==> src/rtl/prog_loader_pkg.sv <==
// Shared definitions for the boot-time program loader: FSM state encoding,
// frame layout constants and small combinational helpers.
package prog_loader_pkg;

  typedef enum logic [2:0] {
    ST_IDLE = 3'd0,
    ST_HDR  = 3'd1,
    ST_DATA = 3'd2,
    ST_CSUM = 3'd3,
    ST_DONE = 3'd4,
    ST_ERR  = 3'd5
  } loaderState_t;

  // Header count and payload words are both four little-endian bytes, so one
  // packer serves both phases.
  localparam int         BYTES_PER_WORD = 4;
  localparam logic [1:0] LAST_BYTE_IDX  = 2'(BYTES_PER_WORD - 1);

  // Running XOR checksum over payload bytes.
  function automatic logic [7:0] csumUpdate(input logic [7:0] acc, input logic [7:0] b);
    return acc ^ b;
  endfunction

  // States in which the loader consumes stream bytes (and counts as busy).
  function automatic logic inFrame(input loaderState_t s);
    return (s == ST_HDR) || (s == ST_DATA) || (s == ST_CSUM);
  endfunction

endpackage

==> src/rtl/prog_loader_byte_packer.sv <==
// Little-endian byte packer. Collects three bytes in registered lanes and
// presents the complete word combinationally in the cycle its fourth byte
// arrives, so the owner can act on it (and register it) on that same edge.
// A byte arriving in the following cycle starts the next word cleanly.
module byte_packer
  import prog_loader_pkg::*;
(
  input  logic        clk,
  input  logic        rst,
  input  logic        clear,
  input  logic        byteValid,
  input  logic [7:0]  byteIn,
  output logic        wordValid,
  output logic [31:0] word
);

  logic [1:0]  idx_r;
  logic [23:0] lanes_r;

  // Byte index counter; wraps after the last byte of each word.
  always_ff @(posedge clk or posedge rst) begin
    if (rst) begin
      idx_r <= 2'd0;
    end else if (clear) begin
      idx_r <= 2'd0;
    end else if (byteValid) begin
      idx_r <= idx_r + 2'd1;
    end else begin
      idx_r <= idx_r;
    end
  end

  // Lower three byte lanes; the top byte is taken straight from the input.
  always_ff @(posedge clk or posedge rst) begin
    if (rst) begin
      lanes_r <= 24'd0;
    end else if (clear) begin
      lanes_r <= 24'd0;
    end else if (byteValid) begin
      case (idx_r)
        2'd0:    lanes_r[7:0]   <= byteIn;
        2'd1:    lanes_r[15:8]  <= byteIn;
        2'd2:    lanes_r[23:16] <= byteIn;
        default: lanes_r        <= lanes_r;
      endcase
    end else begin
      lanes_r <= lanes_r;
    end
  end

  // Completed-word view: valid with the byte that finishes the word.
  always_comb begin
    wordValid = 1'b0;
    word      = {byteIn, lanes_r};
    if (byteValid && (idx_r == LAST_BYTE_IDX)) begin
      wordValid = 1'b1;
    end else begin
      wordValid = 1'b0;
    end
  end

endmodule

==> src/rtl/prog_loader.sv <==
// Boot-time program loader: receives a framed byte stream (count, payload
// words, XOR checksum), writes the payload into iMem from word 0 and releases
// the core reset only after the checksum verifies.
module prog_loader
  import prog_loader_pkg::*;
#(
  parameter int ADDR_W    = 10,
  parameter int MAX_WORDS = 1024
) (
  input  logic              clk,
  input  logic              rst,
  input  logic              start,
  input  logic              rx_valid,
  input  logic [7:0]        rx_data,
  output logic              rx_ready,
  output logic              imem_we,
  output logic [ADDR_W-1:0] imem_addr,
  output logic [31:0]       imem_wdata,
  output logic              core_rst_n,
  output logic              busy,
  output logic              done,
  output logic              err
);

  localparam logic [31:0]   MAX_WORDS_W = 32'(MAX_WORDS);
  localparam logic [ADDR_W:0] ONE_CNT   = (ADDR_W + 1)'(1);

  loaderState_t     state_r;
  loaderState_t     stateNext_s;
  logic             startAcc_s;
  logic             xfer_s;
  logic             pkValid_s;
  logic [31:0]      pkWord_s;
  logic [ADDR_W:0]  wordTotal_r;
  logic [ADDR_W:0]  wordCnt_r;
  logic [7:0]       csum_r;
  logic             lastWord_s;

  assign xfer_s     = rx_valid & rx_ready;
  assign lastWord_s = (wordCnt_r == (wordTotal_r - ONE_CNT));

  byte_packer uPacker (
    .clk       (clk),
    .rst       (rst),
    .clear     (startAcc_s),
    .byteValid (xfer_s),
    .byteIn    (rx_data),
    .wordValid (pkValid_s),
    .word      (pkWord_s)
  );

  // Next-state logic; start is honoured only outside a frame.
  always_comb begin
    stateNext_s = state_r;
    startAcc_s  = 1'b0;
    case (state_r)
      ST_IDLE, ST_DONE, ST_ERR: begin
        if (start) begin
          stateNext_s = ST_HDR;
          startAcc_s  = 1'b1;
        end else begin
          stateNext_s = state_r;
        end
      end
      ST_HDR: begin
        if (pkValid_s) begin
          if (pkWord_s == 32'd0) begin
            stateNext_s = ST_CSUM;
          end else if (pkWord_s > MAX_WORDS_W) begin
            stateNext_s = ST_ERR;
          end else begin
            stateNext_s = ST_DATA;
          end
        end else begin
          stateNext_s = ST_HDR;
        end
      end
      ST_DATA: begin
        if (pkValid_s && lastWord_s) begin
          stateNext_s = ST_CSUM;
        end else begin
          stateNext_s = ST_DATA;
        end
      end
      ST_CSUM: begin
        if (xfer_s) begin
          if (rx_data == csum_r) begin
            stateNext_s = ST_DONE;
          end else begin
            stateNext_s = ST_ERR;
          end
        end else begin
          stateNext_s = ST_CSUM;
        end
      end
      default: begin
        stateNext_s = ST_IDLE;
      end
    endcase
  end

  // State register.
  always_ff @(posedge clk or posedge rst) begin
    if (rst) begin
      state_r <= ST_IDLE;
    end else begin
      state_r <= stateNext_s;
    end
  end

  // Status outputs registered from the next state so they line up with it;
  // core reset is released one cycle after DONE is entered.
  always_ff @(posedge clk or posedge rst) begin
    if (rst) begin
      rx_ready   <= 1'b0;
      busy       <= 1'b0;
      done       <= 1'b0;
      err        <= 1'b0;
      core_rst_n <= 1'b0;
    end else begin
      rx_ready   <= inFrame(stateNext_s);
      busy       <= inFrame(stateNext_s);
      done       <= (stateNext_s == ST_DONE);
      err        <= (stateNext_s == ST_ERR);
      core_rst_n <= (state_r == ST_DONE) && (stateNext_s == ST_DONE);
    end
  end

  // Image length captured from the completed header word.
  always_ff @(posedge clk or posedge rst) begin
    if (rst) begin
      wordTotal_r <= '0;
    end else if ((state_r == ST_HDR) && pkValid_s) begin
      wordTotal_r <= pkWord_s[ADDR_W:0];
    end else begin
      wordTotal_r <= wordTotal_r;
    end
  end

  // Count of payload words written so far; doubles as the next iMem address.
  always_ff @(posedge clk or posedge rst) begin
    if (rst) begin
      wordCnt_r <= '0;
    end else if (startAcc_s) begin
      wordCnt_r <= '0;
    end else if ((state_r == ST_DATA) && pkValid_s) begin
      wordCnt_r <= wordCnt_r + ONE_CNT;
    end else begin
      wordCnt_r <= wordCnt_r;
    end
  end

  // XOR over payload bytes only; header and checksum bytes are excluded.
  always_ff @(posedge clk or posedge rst) begin
    if (rst) begin
      csum_r <= 8'd0;
    end else if (startAcc_s) begin
      csum_r <= 8'd0;
    end else if ((state_r == ST_DATA) && xfer_s) begin
      csum_r <= csumUpdate(csum_r, rx_data);
    end else begin
      csum_r <= csum_r;
    end
  end

  // iMem write port: one-cycle strobe from a registered copy of the word,
  // address held between strobes.
  always_ff @(posedge clk or posedge rst) begin
    if (rst) begin
      imem_we    <= 1'b0;
      imem_addr  <= '0;
      imem_wdata <= 32'd0;
    end else if (startAcc_s) begin
      imem_we    <= 1'b0;
      imem_addr  <= '0;
      imem_wdata <= imem_wdata;
    end else if ((state_r == ST_DATA) && pkValid_s) begin
      imem_we    <= 1'b1;
      imem_addr  <= wordCnt_r[ADDR_W-1:0];
      imem_wdata <= pkWord_s;
    end else begin
      imem_we    <= 1'b0;
      imem_addr  <= imem_addr;
      imem_wdata <= imem_wdata;
    end
  end

endmodule

==> config.mk <==
export PLATFORM = asap7
export DESIGN_NAME = prog_loader
export DESIGN_NICKNAME = d
export VERILOG_FILES = /design/src/rtl/prog_loader_pkg.sv /design/src/rtl/prog_loader_byte_packer.sv /design/src/rtl/prog_loader.sv
export SDC_FILE = /design/constraint.sdc
export NUM_CORES = 1
export LEC_CHECK = 0
export BUFFER_PORTS_ARGS = -buffer_cell BUFx3_ASAP7_75t_R
export CORE_MARGIN = 1
export CORE_UTILIZATION = 55
export CORNER = BC
export CTS_BUF_LIST = BUFx8_ASAP7_75t_R
export CTS_CLUSTER_SIZE = 28
export DETAILED_ROUTE_END_ITERATION = 8
export PLACE_DENSITY = 0.87
export SLEW_MARGIN = 10
export SYNTH_ARGS = -nofsm -noshare
export SYNTH_HDL_FRONTEND = slang
export SYNTH_SLANG_ARGS = --single-unit
==> constraint.sdc <==
# times in ps, capacitances in fF
create_clock -name clk -period 230 [get_ports clk]
set_input_delay 46 -clock clk [delete_from_list [all_inputs] [get_ports clk]]
set_output_delay 46 -clock clk [all_outputs]
set_load 10 [all_outputs]
**After elaboration in Yosys (flattened, before gate mapping)**

Index checks and enable logic that the tools add are counted.

- Register bits: 106
- Output and inout port bits: 48
- Word-level logic and storage cells: 85

- Add/subtract/negate cells: 3
- Magnitude comparators: 1
- Equality and inequality tests: 15
- Multiplexer cells: 26
- Bitwise operators: 3
- Reduce and logical (&&, ||, !) cells: 22

Operators by type and width:

| kind | number |
|---|---|
| $mux 24 | 2 |
| $mux 8 | 5 |
| $gt 32x11->1 const B | 1 |
| $logic_not 32->1 | 1 |
| $mux 11 | 2 |
| $mux 10 | 2 |
| $mux 3 | 5 |
| $eq 3x2->1 const B | 4 |
| $eq 3x3->1 const B | 4 |
| $pmux 3 s4 | 1 |
| $reduce_bool 2->1 | 6 |
| $add 11x1->11 const B | 1 |
| $eq 11x11->1 | 1 |
| $sub 11x1->11 const B | 1 |
| $eq 8x8->1 | 1 |
| $reduce_and 2->1 | 4 |
| $xor 8x8->8 | 1 |
| $mux 1 | 7 |
| $eq 3x1->1 const B | 2 |
| $logic_and 1x1->1 | 6 |
| $eq 2x2->1 const B | 2 |
| $mux 2 | 2 |
| $logic_not 3->1 | 1 |
| $reduce_or 3->1 | 1 |
| 6 further kinds | 7 |

**Depth between registers and ports, before layout**

Gate-level depths: netlist of the first run.

- Word-level depth: 9
- Mapped depth: 7
- Mapped depth without buffers: 7

**By module**

From an unflattened synthesis of the first run, not the netlist that was laid out.

- Cell total of the unflattened synthesis: 584
- Area total of the unflattened synthesis: 83.223 um2

Modules (own cells, without submodules):

| module | times used | cells each | area an instance (um2) |
|---|---|---|---|
| prog_loader | 1 | 423 | 62.373 |
| byte_packer | 1 | 161 | 20.849 |

**Worst setup path after synthesis of the first run**

Ideal clock, no wire load.

- Kind: register -> register
- Start point: register uPacker.idx_r[1]
- End point: register wordCnt_r[10]
- Library setup time: 14.6 ps
- Data arrival time: 214.4 ps
- Required time: 215.4 ps
- Slack: 1.1 ps
- Cell stages (with the launch flop): 6
- Buffers on the path: 0
- Path through: DFFASRHQNx1 > OR4x2 > OR5x1 > OR5x1 > XOR2x2 > AND2x4

- Word-level cells in the longest chain between the ends: 5

RTL lines:

| what | line | text |
|---|---|---|
| from (decl) | prog_loader_byte_packer.sv:17 | `logic [1:0] idx_r;` |
| from (signal assigned) | prog_loader_byte_packer.sv:27 | `idx_r <= idx_r + 2'd1;` |
| from (signal assigned) | prog_loader_byte_packer.sv:29 | `idx_r <= idx_r;` |
| $eq 2x2->1 | prog_loader_byte_packer.sv:55 | `if (byteValid && (idx_r == LAST_BYTE_IDX)) begin` |
| $logic_and 1x1->1 | prog_loader_byte_packer.sv:55 |  |
| $mux 1 | prog_loader_byte_packer.sv:55 |  |
| $logic_and 1x1->1 | prog_loader.sv:146 | `end else if ((state_r == ST_DATA) && pkValid_s) begin` |
| $reduce_bool 2->1 (no line) | n/a |  |
| to (signal assigned) | prog_loader.sv:147 | `wordCnt_r <= wordCnt_r + ONE_CNT;` |
| to (signal assigned) | prog_loader.sv:149 | `wordCnt_r <= wordCnt_r;` |
| to (decl) | prog_loader.sv:35 | `logic [ADDR_W:0] wordCnt_r;` |

No other way between the ends.
A chain may end at the register's enable or synchronous reset.

**Worst setup path in the final report of the first run**

- Start point: register wordTotal_r[3]
- End point: register err

- Word-level cells in the longest chain between the ends: 6

RTL lines:

| what | line | text |
|---|---|---|
| from (decl) | prog_loader.sv:34 | `logic [ADDR_W:0] wordTotal_r;` |
| from (signal assigned) | prog_loader.sv:134 | `wordTotal_r <= pkWord_s[ADDR_W:0];` |
| from (signal assigned) | prog_loader.sv:136 | `wordTotal_r <= wordTotal_r;` |
| $sub 11x1->11 | prog_loader.sv:40 | `assign lastWord_s = (wordCnt_r == (wordTotal_r - ONE_CNT));` |
| $eq 11x11->1 | prog_loader.sv:40 |  |
| $logic_and 1x1->1 | prog_loader.sv:79 | `if (pkValid_s && lastWord_s) begin` |
| $mux 1 | prog_loader.sv:79 |  |
| $pmux 3 s4 | prog_loader.sv:56 | `case (state_r)` |
| $eq 3x3->1 | prog_loader.sv:124 | `err <= (stateNext_s == ST_ERR);` |
| to (signal assigned) | prog_loader.sv:124 |  |
| to (decl) | prog_loader.sv:22 | `output logic err` |

No other way between the ends.

==> results of run 1 <==
## worst max-delay path by stage
| stage | startpoint | endpoint | slack [ps] | depth (start not counted) |
|---|---|---|---|---|
| floorplan | uPacker.idx_r[1] | wordCnt_r[10] | 1 | 5 |
| global placement | rx_valid | wordCnt_r[10] | 3 | 7 |
| detailed placement | rx_valid | wordCnt_r[10] | 2 | 7 |
| CTS | wordTotal_r[3] | err | 6 | 6 |
| global route | wordTotal_r[3] | err | -0.3 | 6 |
| finish | wordTotal_r[3] | err | 4 | 6 |
## worst register-to-register path: stages (launching register included)
cell and delay [ps]:
DFFASRHQNx1 50, AND4x1 32, AND3x2 27, XNOR2x1 18
AND5x1 31, AND5x1 35, OA21x2 19
## per-layer routing
metal	vias up	part of all wire, %
M4	48	12
M7	-	0
M2	2974	32
M5	0	2.9
M3	417	53
M1	1975	-
M6	0	0
## registers in the layout, indices dropped and copies added, names as in the netlist
name,flops
busy,1
core_rst_n,1
csum_r,8
done,1
err,1
imem_addr,10
imem_wdata,32
imem_we,1
state_r,3
uPacker.idx_r,2
uPacker.lanes_r,24
wordCnt_r,11
wordTotal_r,11
## per-stage QoR
stage / power, uW / setup slack, ps / area [um^2] / util [%] / cells
5_1_grt: 2390 / -0.323 / 94.1 / 68.3 / 796
3_5_place_dp: 1870 / 2.09 / 91.9 / 66.6 / 779
6_report: 2320 / 4.06 / 94.1 / 68.3 / 796
4_1_cts: 2320 / 5.52 / 94.1 / 68.2 / 795
3_3_place_gp: 1850 / 3.42 / 91.9 / 66.6 / 779
2_1_floorplan: 1700 / 1.06 / 82.8 / - / 623
## layout by cell type (no fill, tap or decap), drive strengths merged
cell / count
OA211: 19
AND2: 13
AOI21: 8
OAI22: 6
OR4: 6
OR5: 2
AO32: 2
OA222: 1
OA21: 50
NOR2: 11
TIEHI: 106
XOR2: 10
OR2: 6
OR3: 34
DFFASRHQN: 106
NAND2: 56
OAI21: 15
AND3: 24
AO31: 1
BUF: 114
INV: 75
AND4: 5
NAND3: 1
XNOR2: 20
AO21: 12
AND5: 7
## power breakdown
group	total [uW]	switching [uW]	leakage, uW	internal (uW)
Sequential	880	135	0.0117	745
Combinational	1000	492	0.0343	507
Clock	444	236	0.00178	209
Total	2320	863	0.0478	1460
## cell families after synthesis
logic type | share of synthesized area, %
compound gates | 16.1
xor+xnor | 6.18
buf+inv | 7.05
flops | 51.4
other cells | 0.0560
simple gates | 19.2
## final cells by class
class / count / area [um^2]
Inverter: 69 / 3.03
Multi-Input combinational cell: 309 / 32.4
Tie cell: 106 / 4.64
Sequential cell: 106 / 40.2
Clock buffer: 10 / 1.75
Tap cell: 86 / 2.51
Timing Repair Buffer: 104 / 9.21
Fill cell: 665 / 43.8
Clock inverter: 6 / 0.408
==> reports/qor_table.md, run 1 <==
| Parameter | This run | Unit |
| --- | --- | --- |
| Cell seen most often among critical-path stages | AND5x1 | - |
| Count of routing violations after the opening detailed-route iteration | 151 | - |
| Post-synthesis async set-or-reset flop share | 100 | % |
| Global routing M3 resource utilization | 21.3 | % |
| Die Span Y | 13.9 | um |
| Worst R2R Start | wordTotal_r[3] | - |
| M2 wire length | 489 | um |
| Top cell type by total area after synthesis | DFFASRHQNx1 | - |
| Clock tree from TritonCTS | done | - |
| Maximum achievable frequency | 4430 | MHz |
| Cell Rows | 43 | - |
| # resized after CTS | 0 | - |
| Cell at the root of the clock tree | BUFx8 | - |
| Vias | 5414 | - |
| Worst Path Buf+Inv | 0 | - |
| Global placer's final weighted congestion | 0.539 | - |
| Setup crit start kind | flop | - |
| Number of warnings issued by yosys | 1 | - |
| Endpoint class of the critical path | flop | - |
| Floorplan die width | 13.9 | um |
| Buffer levels on the longest clock path | 2 | - |
| Average vias per placed instance | 6.80 | - |
| DRC | 0 | - |
| Avg Synthesized Cell Area | 0.151 | um^2 |
| Initial DRT Pass Iterations | 4 | - |
| Critical Path, Cell by Cell | AND4x1, AND3x2, XNOR2x1, AND5x1, AND5x1, OA21x2 | - |
| Initial standard-cell utilization of the core | 56.7 | % |
| Part of the Yosys area used for sequential elements | 51.4 | % |
| Family with the most delay on the worst path | simple AND/OR/NAND/NOR gates | - |
| Crit path arrival time | 254 | ps |
| Vias in the first global route | 5083 | - |
| Number of setup buffers added after CTS | 0 | - |
| Distinct cell type count after synthesis | 32 | - |
| CTS Hold Buffers Added | 0 | - |
| M4 wirelength from detailed routing | 192 | um |
| Total routed wirelength | 1.54 | mm |
| Clock period minus worst slack | 226 | ps |
| Layout cell share with drive strength beyond 1 | 33.8 | % |
| Number of violations of the max-capacitance limit | 0 | - |
| Total length of routed M3 wires | 812 | um |
| Leading cell type by number of instances after synthesis | DFFASRHQNx1 | - |
| Global-route wire length before repair | 2.50 | mm |
| Die footprint | 194 | um^2 |
| Post-layout net count | 717 | - |
| Cell type of the slowest stage on the worst timing path | DFFASRHQNx1 | - |
| Count of nets left with antenna violations after detail routing | 0 | - |
| Number of primary I/O pins | 60 | - |
| Cts bufs inserted | 9 | - |
| Worst slack on hold paths | 13.9 | ps |
| Static power due to leakage | 0.0478 | uW |
| Largest net degree at the start of global routing | 38 | - |
| Required time worst endpoint | 258 | ps |
| Areal power density over the cells | 24700 | mW/mm^2 |
| Endpoint of the worst-slack reg-to-reg timing path | err | - |
| Number of antenna diodes | 0 | - |
| Post-DP HPWL | 1.16 | mm |
| Port-buffer cells | 59 | - |
| CTS sink cnt | 106 | - |
| Max Transition Viols Final | 0 | - |
| Mean routed wirelength per cell | 1.93 | um |
| Area share of the leading cell type in the synthesized netlist | 51.4 | % |
| Floorplan core area | 138 | um^2 |
| Final Cycle Share | 98.2 | % |
| H-tree depth reported by CTS | 3 | - |
| M2 global-route usage | 22.5 | % |
| Worst stage delay on the critical path | 50 | ps |
| Leading cell types by total area after synthesis | DFFASRHQNx1, OA21x2, NAND2x1 | - |
| Largest fanout on the critical path | 4 | - |
| All-layer global routing usage | 10.1 | % |
| Final number of hold-violating endpoints | 0 | - |
| Worst r2r path cells | 6 | - |
| Worst relative slew slack | 67.2 | % |
| Clk slew on worst S/H paths | 15 | ps |
| VDD IR-drop max | 9.68 | mV |
| Synth top cells by count | DFFASRHQNx1, INVx1, NAND2x1 | - |
| Clock network latency to the later pin of the worst-skew pair | 43 | ps |
| Result of the run | completed | - |
| Setup clock skew after layout | 2.83 | ps |
| Worst hold path type | in2async | - |
| Total Negative Setup Slacks | 0 | ps |
| Synthesized area | 78.1 | um^2 |
| Most Used Layer, Global Route | M2 | - |
| Main synth FF type | DFFASRHQNx1 | - |
| Worst-margin pin slew | 105 | ps |
| Cells after synthesis | 518 | - |
| Critical path class | reg2reg | - |
| Area delta synth->final | 20.5 | % |
| Total congestion overflow after global routing | 0 | - |
| Setup violations, final | 0 | - |
| R2r setup slk | 4 | ps |
| Flip-flop and latch count after synthesis | 106 | - |
| GRT M4 Usage | 2.34 | % |
Power figures use the tool's default switching activity.
==> run 2, diff against run 1 <==
BUFFER_PORTS_ARGS = -buffer_cell BUFx2_ASAP7_75t_R   (was -buffer_cell BUFx3_ASAP7_75t_R)
PLACE_DENSITY = 0.86   (was 0.87)
SYNTH_HIERARCHICAL = 1   (was not set)
SYNTH_MINIMUM_KEEP_SIZE = 0   (was not set)
==> run 2 against run 1 <==
  * Synthesized cell count rose by 13%
  * The flow now finishes with violations (negative setup slack)
  * Combinational power barely moved
  * Critical path type unchanged
  * Critical path depth rose by 4
  * Clock power rose by 4.5%
==> reports/qor_table.md, run 2 <==
| Parameter | This run | Unit |
| --- | --- | --- |
| Result of the run | complete, but fails checks | - |
| Violated checks | negative setup slack | - |
| Register with the most flip-flops | imem_wdata | - |
| Clock period minus worst slack | 252 | ps |
| Initial DRT Pass Iterations | 4 | - |
| Mean routed wirelength per cell | 1.84 | um |
| Clk slew on worst S/H paths | 14 | ps |
| Maximum achievable frequency | 3960 | MHz |
| Largest fanout on the critical path | 3 | - |
| Post-DP HPWL | 1.24 | mm |
| Vias in the first global route | 5267 | - |
| Total congestion overflow after global routing | 0 | - |
| Synthesized area | 83.2 | um^2 |
| H-tree depth reported by CTS | 3 | - |
| Largest net degree at the start of global routing | 33 | - |
| Sequential cell area in the final layout | 40.2 | um^2 |
| Footprint of the multi-input gates | 37.2 | um^2 |
| Number of placed instances with taps included | 840 | - |
| Number of warnings issued by yosys | 33 | - |
| Adder and majority gate portion of the synthesized area | 0 | % |
| Clock tree from TritonCTS | done | - |
| Top cell type by total area after synthesis | DFFASRHQNx1 | - |
| Clock network latency to the later pin of the worst-skew pair | 42 | ps |
| Post-synthesis async set-or-reset flop share | 100 | % |
| Average vias per placed instance | 6.65 | - |
| Cell Rows | 45 | - |
| Flip-flop count of the largest register, all copies and words added | 32 | - |
| Synth top cells by count | DFFASRHQNx1, INVx1, NAND2x1 | - |
| Leading registers by flop count | imem_wdata: 32 flops, uPacker/lanes_r: 24 flops | - |
| Buffer levels on the longest clock path | 2 | - |
| CTS sink cnt | 106 | - |
| Post-route non-filler standard cell count | 856 | - |
| M2 wire length | 569 | um |
| Distinct cell type count after synthesis | 35 | - |
| Simple logic cell fraction of the synthesized area | 20.7 | % |
| Floorplan core area | 149 | um^2 |
| Final number of hold-violating endpoints | 0 | - |
| Static power due to leakage | 0.0594 | uW |
| All-layer global routing usage | 9.62 | % |
| Worst relative slew slack | 46.1 | % |
| Initial standard-cell utilization of the core | 55.9 | % |
| Global-route wire length before repair | 2.57 | mm |
| Switch Pwr | 867 | uW |
| Top library cells by usage in the layout, fill and taps aside | DFFASRHQNx1, TIEHIx1, INVx1 | - |
| Cell at the root of the clock tree | BUFx8 | - |
| Setup crit start kind | flop | - |
| Post-detailed-placement cell area | 97.8 | um^2 |
| Combinational fraction of design power | 43.7 | % |
| Count of nets left with antenna violations after detail routing | 0 | - |
| Final cell area excluding filler cells | 101 | um^2 |
| Total routed wirelength | 1.58 | mm |
| Cell seen most often among critical-path stages | OR5x1 | - |
| Area delta synth->final | 21.1 | % |
| Number of antenna diodes | 0 | - |
| Number of inserted filler cells in the final layout | 715 | - |
| Critical path class | reg2reg | - |
| XOR/XNOR share of the synthesized area | 5.61 | % |
| Main synth FF type | DFFASRHQNx1 | - |
| Layout cell share with drive strength beyond 1 | 37.1 | % |
| Setup clock skew after layout | 2.93 | ps |
| Critical Path, Cell by Cell | INVx3, NAND2x2, INVx3, AND3x4, NAND2x2, OR5x1, OR5x1, OR5x1, XOR2x2, AND2x4 | - |
| Cts bufs inserted | 9 | - |
| Areal power density over the cells | 22800 | mW/mm^2 |
| Cells after synthesis | 584 | - |
| CTS Hold Buffers Added | 0 | - |
| Flip-flop and latch count after synthesis | 106 | - |
| Port-buffer cells | 59 | - |
| Fraction of the mapped netlist area in compound gates | 15.7 | % |
| Max Transition Viols Final | 0 | - |
| Worst-margin pin slew | 173 | ps |
| Internal cell power | 1430 | uW |
| Final Cycle Share | 110 | % |
| Die Span Y | 14.3 | um |
| Area share of the leading cell type in the synthesized netlist | 48.3 | % |
| Endpoint class of the critical path | flop | - |
| Switching share of power | 37.7 | % |
| Die footprint | 204 | um^2 |
| M4 wirelength from detailed routing | 170 | um |
| Unrepaired setup endpoints after global routing | true | - |
| Count of routing violations after the opening detailed-route iteration | 193 | - |
| Portion of total power attributed to sequential cells | 36.2 | % |
| Cell type of the slowest stage on the worst timing path | DFFASRHQNx1 | - |
| Number of violations of the max-capacitance limit | 0 | - |
| DRC | 0 | - |
| Required time worst endpoint | 258 | ps |
| Vias | 5690 | - |
| Part of the Yosys area used for sequential elements | 48.3 | % |
| Floorplan die width | 14.3 | um |
| Avg Synthesized Cell Area | 0.143 | um^2 |
| Post-layout net count | 774 | - |
| VDD IR-drop max | 7.21 | mV |
| Main combinational cell family by area after synthesis | simple AND/OR/NAND/NOR gates | - |
| Leading cell types by total area after synthesis | DFFASRHQNx1, NAND2x1, OA21x2 | - |
| Setup violations, final | 4 | - |
| Clock Power Share | 20.2 | % |
| Worst stage delay on the critical path | 45 | ps |
| Global placer's final weighted congestion | 0.573 | - |
| Total length of routed M3 wires | 797 | um |
| Crit path arrival time | 280 | ps |
| Leading cell type by number of instances after synthesis | DFFASRHQNx1 | - |
| Number of primary I/O pins | 60 | - |
| Worst setup slack after layout | -22.3 | ps |
| Worst hold path type | in2async | - |
[run 2: changes by cell type after synthesis, sizes merged, moves of 6 or more]
cell | before | now
INV | 69 | 105
OR3 | 34 | 15
OR4 | 6 | 24
NAND2 | 56 | 70
AND3 | 24 | 12
BUF | 33 | 43
OA211 | 19 | 11
OR2 | 6 | 12
[run 2: stage by stage]
stage | util [%] | setup slack, ps | total power [uW] | TNS (ps) | hold WS (ps)
finish | 67.6 | -22.3 | 2300 | -37.6 | 15.7
global placement | 65.7 | -29.9 | 1810 | -154 | 39.1
CTS | 67.3 | -19.8 | 2290 | -31.4 | 15.5
floorplan | - | -80.8 | 1690 | -1489 | 37.4
detailed placement | 65.7 | -34.1 | 1830 | -209 | 39.5
global route | 67.6 | -26.0 | 2360 | -53.3 | 14.6
[run 2: final timing paths]
check	start	end	slack, ps	cells past startpoint
worst min-delay path	rst	csum_r[0]	16	2
worst max register to register	busy	wordCnt_r[10]	-22	10
max in group asynchronous	rst	wordCnt_r[6]	153	3
min in group clk	rx_data[2]	imem_wdata[26]	23	2
worst min register to register	imem_addr[0]	imem_addr[0]	39	1
worst max-delay path	busy	wordCnt_r[10]	-22	10
[run 2: layout make-up]
type	count	area share, %
flip-flops and latches	106	39.9
multi-input cells	328	36.9
repair buffers	106	9.04
inverters	105	4.66
tie cells	106	4.60
well taps	90	2.60
clock buffers	12	2.08
clock inverters	3	0.174
[run 2: cell families (layout without fill, tap and decap cells)]
family | Yosys count | in the layout
AND/OR/NAND/NOR | 182 | 182
buffers and inverters | 148 | 226
AO/OA/AOI/OAI | 117 | 117
flip-flops | 106 | 106
XOR/XNOR | 29 | 29
other | 2 | 106
[run 2: worst max-delay path: cells and delay by family, from the launching register on]
| kind | cells | cell delay, ps |
|---|---|---|
| simple gates | 7 | 147 |
| buf+inv | 2 | 16 |
| flops | 1 | 45 |
| xor+xnor | 1 | 27 |
[run 2: power groups by stage]
stage	logic, uW	registers [uW]	clock network, uW
final	1000	831	464
after global routing	1040	838	485
after CTS	994	831	466
after detailed placement	982	844	0
after global placement	968	840	0
after floorplan	848	845	0
[run 2: layer usage]
metal / part of all wire, % / up-vias / GRT usage [%]
M1: - / 2135 / -
M2: 36 / 3133 / 23.1
M3: 51 / 380 / 19.2
M4: 11 / 42 / 2.12
M5: 2.4 / 0 / 2.67
M6: 0 / 0 / 0
M7: 0 / - / 0
[run 2: timing repair]
item                                    CTS  global route
endpoints found under the setup margin   20            23
gates resized for setup                   2             6
gates cloned                              0             0
pin swaps                                 2             1
setup buffers                             2             0
==> run 3, diff against run 2 <==
SETUP_SLACK_MARGIN = 15.0   (was not set)
SLEW_MARGIN = 25   (was 10)
==> run 3 against run 2 <==
  * The flow still finishes with violations (negative setup slack)
  * Sequential power up 0.7%
  * Non-clock buffer count up 34
  * Worst setup slack better by 0.53 ps
  * Via count up 5.0%
  * Power up 3.2%
==> reports/qor_table.md, run 3 (synthesis results as in run 2) <==
| Parameter | This run | Unit |
| --- | --- | --- |
| Result of the run | complete, but fails checks | - |
| Violated checks | negative setup slack | - |
| Worst setup path startpoint | busy | - |
| CTS sink cnt | 106 | - |
| Number of placed instances with taps included | 838 | - |
| Final Cycle Share | 109 | % |
| Register with the most flip-flops | imem_wdata | - |
| Number of antenna diodes | 0 | - |
| Setup violations, final | 16 | - |
| Flip-flop count of the largest register, all copies and words added | 32 | - |
| Die Span Y | 14.3 | um |
| R2r setup slk | -22 | ps |
| All-layer global routing usage | 10.1 | % |
| Worst r2r path cells | 10 | - |
| Crit path arrival time | 281 | ps |
| Endpoint of the worst-slack reg-to-reg timing path | wordCnt_r[10] | - |
| Cell Rows | 45 | - |
| Number of primary I/O pins | 60 | - |
| Leading registers by flop count | imem_wdata: 32 flops, uPacker/lanes_r: 24 flops | - |
| Clock period minus worst slack | 252 | ps |
| M4 wirelength from detailed routing | 196 | um |
| Count of routing violations after the opening detailed-route iteration | 237 | - |
| Final number of hold-violating endpoints | 0 | - |
| Critical path class | reg2reg | - |
| Clock network latency to the later pin of the worst-skew pair | 44 | ps |
| Worst R2R Start | busy | - |
| Endpoint class of the critical path | flop | - |
| Max Transition Viols Final | 0 | - |
| Vias in the first global route | 5425 | - |
| Largest net degree at the start of global routing | 35 | - |
| Unrepaired setup endpoints after global routing | true | - |
| Vias | 5973 | - |
| Clock tree from TritonCTS | done | - |
| Setup crit start kind | flop | - |
| Cts bufs inserted | 9 | - |
| Global placer's final weighted congestion | 0.551 | - |
| Area delta synth->final | 27.1 | % |
| H-tree depth reported by CTS | 3 | - |
| Floorplan core area | 149 | um^2 |
| Clk slew on worst S/H paths | 17 | ps |
| Worst-margin pin slew | 172 | ps |
| Global-route wire length before repair | 2.68 | mm |
| Largest fanout on the critical path | 2 | - |
| Static power due to leakage | 0.0688 | uW |
| Initial standard-cell utilization of the core | 55.9 | % |
| Mean routed wirelength per cell | 1.91 | um |
| Post-DP HPWL | 1.23 | mm |
| Top library cells by usage in the layout, fill and taps aside | DFFASRHQNx1, TIEHIx1, INVx1 | - |
| Die footprint | 204 | um^2 |
| End-of-flow core utilization | 71.0 | % |
| Post-layout net count | 808 | - |
| Floorplan die width | 14.3 | um |
| Average vias per placed instance | 6.70 | - |
| VDD IR-drop max | 9.26 | mV |
| Buffer levels on the longest clock path | 2 | - |
| Layout cell share with drive strength beyond 1 | 41.7 | % |
| Areal power density over the cells | 22400 | mW/mm^2 |
| Worst slack on hold paths | 15.5 | ps |
| Setup crit end | wordCnt_r[10] | - |
| Setup clock skew after layout | 4.24 | ps |
| Total routed wirelength | 1.70 | mm |
| Port-buffer cells | 59 | - |
| Post-route non-filler standard cell count | 891 | - |
| Total congestion overflow after global routing | 0 | - |
| Worst setup slack after layout | -21.8 | ps |
| DRC | 0 | - |
| Total length of routed M3 wires | 891 | um |
| Worst relative slew slack | 46.3 | % |
| Initial DRT Pass Iterations | 4 | - |
| CTS Hold Buffers Added | 0 | - |
| Count of nets left with antenna violations after detail routing | 0 | - |
| Cell at the root of the clock tree | BUFx8 | - |
| Maximum achievable frequency | 3970 | MHz |
| Number of violations of the max-capacitance limit | 0 | - |
| Required time worst endpoint | 259 | ps |
| Worst hold path type | in2async | - |
| M2 wire length | 577 | um |
| Total Negative Setup Slacks | -99.0 | ps |
run 3: report_power, final:
part	total, uW	internal (uW)	switching, uW
registers	837	731	107
clock network	459	211	248
logic	1070	512	562
run 3: metal layers:
metal	share of wire [%]	up-vias	GRT usage, %
M2	34	3277	23.7
M1	-	2205	-
M6	0	0	0
M5	2.0	0	2.03
M3	52	450	20.6
M4	12	41	2.70
M7	0	-	0
run 3: worst min-delay path by stage:
stage / endpoint / slack [ps] / cells after the start
after floorplan: imem_addr[0] / 37 / 1
after global placement: imem_addr[0] / 39 / 1
after detailed placement: imem_addr[6] / 40 / 1
after CTS: csum_r[1] / 15 / 2
after global routing: imem_wdata[24] / 15 / 2
final: csum_r[1] / 15 / 2
run 3: timing repair:
item,in CTS,in global routing
cloned,2,1
setup buffers,12,22
hold endpoints to repair,0,0
pin swaps,12,11
endpoints found under the setup margin,60,77
gates resized for setup,41,17
run 3: stage by stage:
stage	cell area, um^2	power, uW	setup WS (ps)
finish	106	2370	-21.8
global placement	97.5	1790	-25.8
global route	106	2440	-26.3
detailed placement	97.5	1810	-29.3
CTS	103	2280	-17.9
floorplan	90.9	1690	-80.8
run 3: final cells by class:
cell class / count / area [um^2]
flip-flops and latches: 106 / 40.2
tie cells: 106 / 4.64
well taps: 90 / 2.62
repair buffers: 140 / 13.9
multi-input cells: 328 / 37.4
clock buffers: 10 / 1.75
clock inverters: 6 / 0.481
inverters: 105 / 4.84
fillers: 665 / 43.1
run 3: critical path, cell delays in order (launching register included):
cell	delay [ps]
DFFASRHQNx1	47
INVx3	10
NAND2x2	9
INVx3	7
AND3x4	21
NAND2x2	7
OR5x1	31
OR5x1	31
OR5x1	32
XOR2x2	27
AND2x4	13
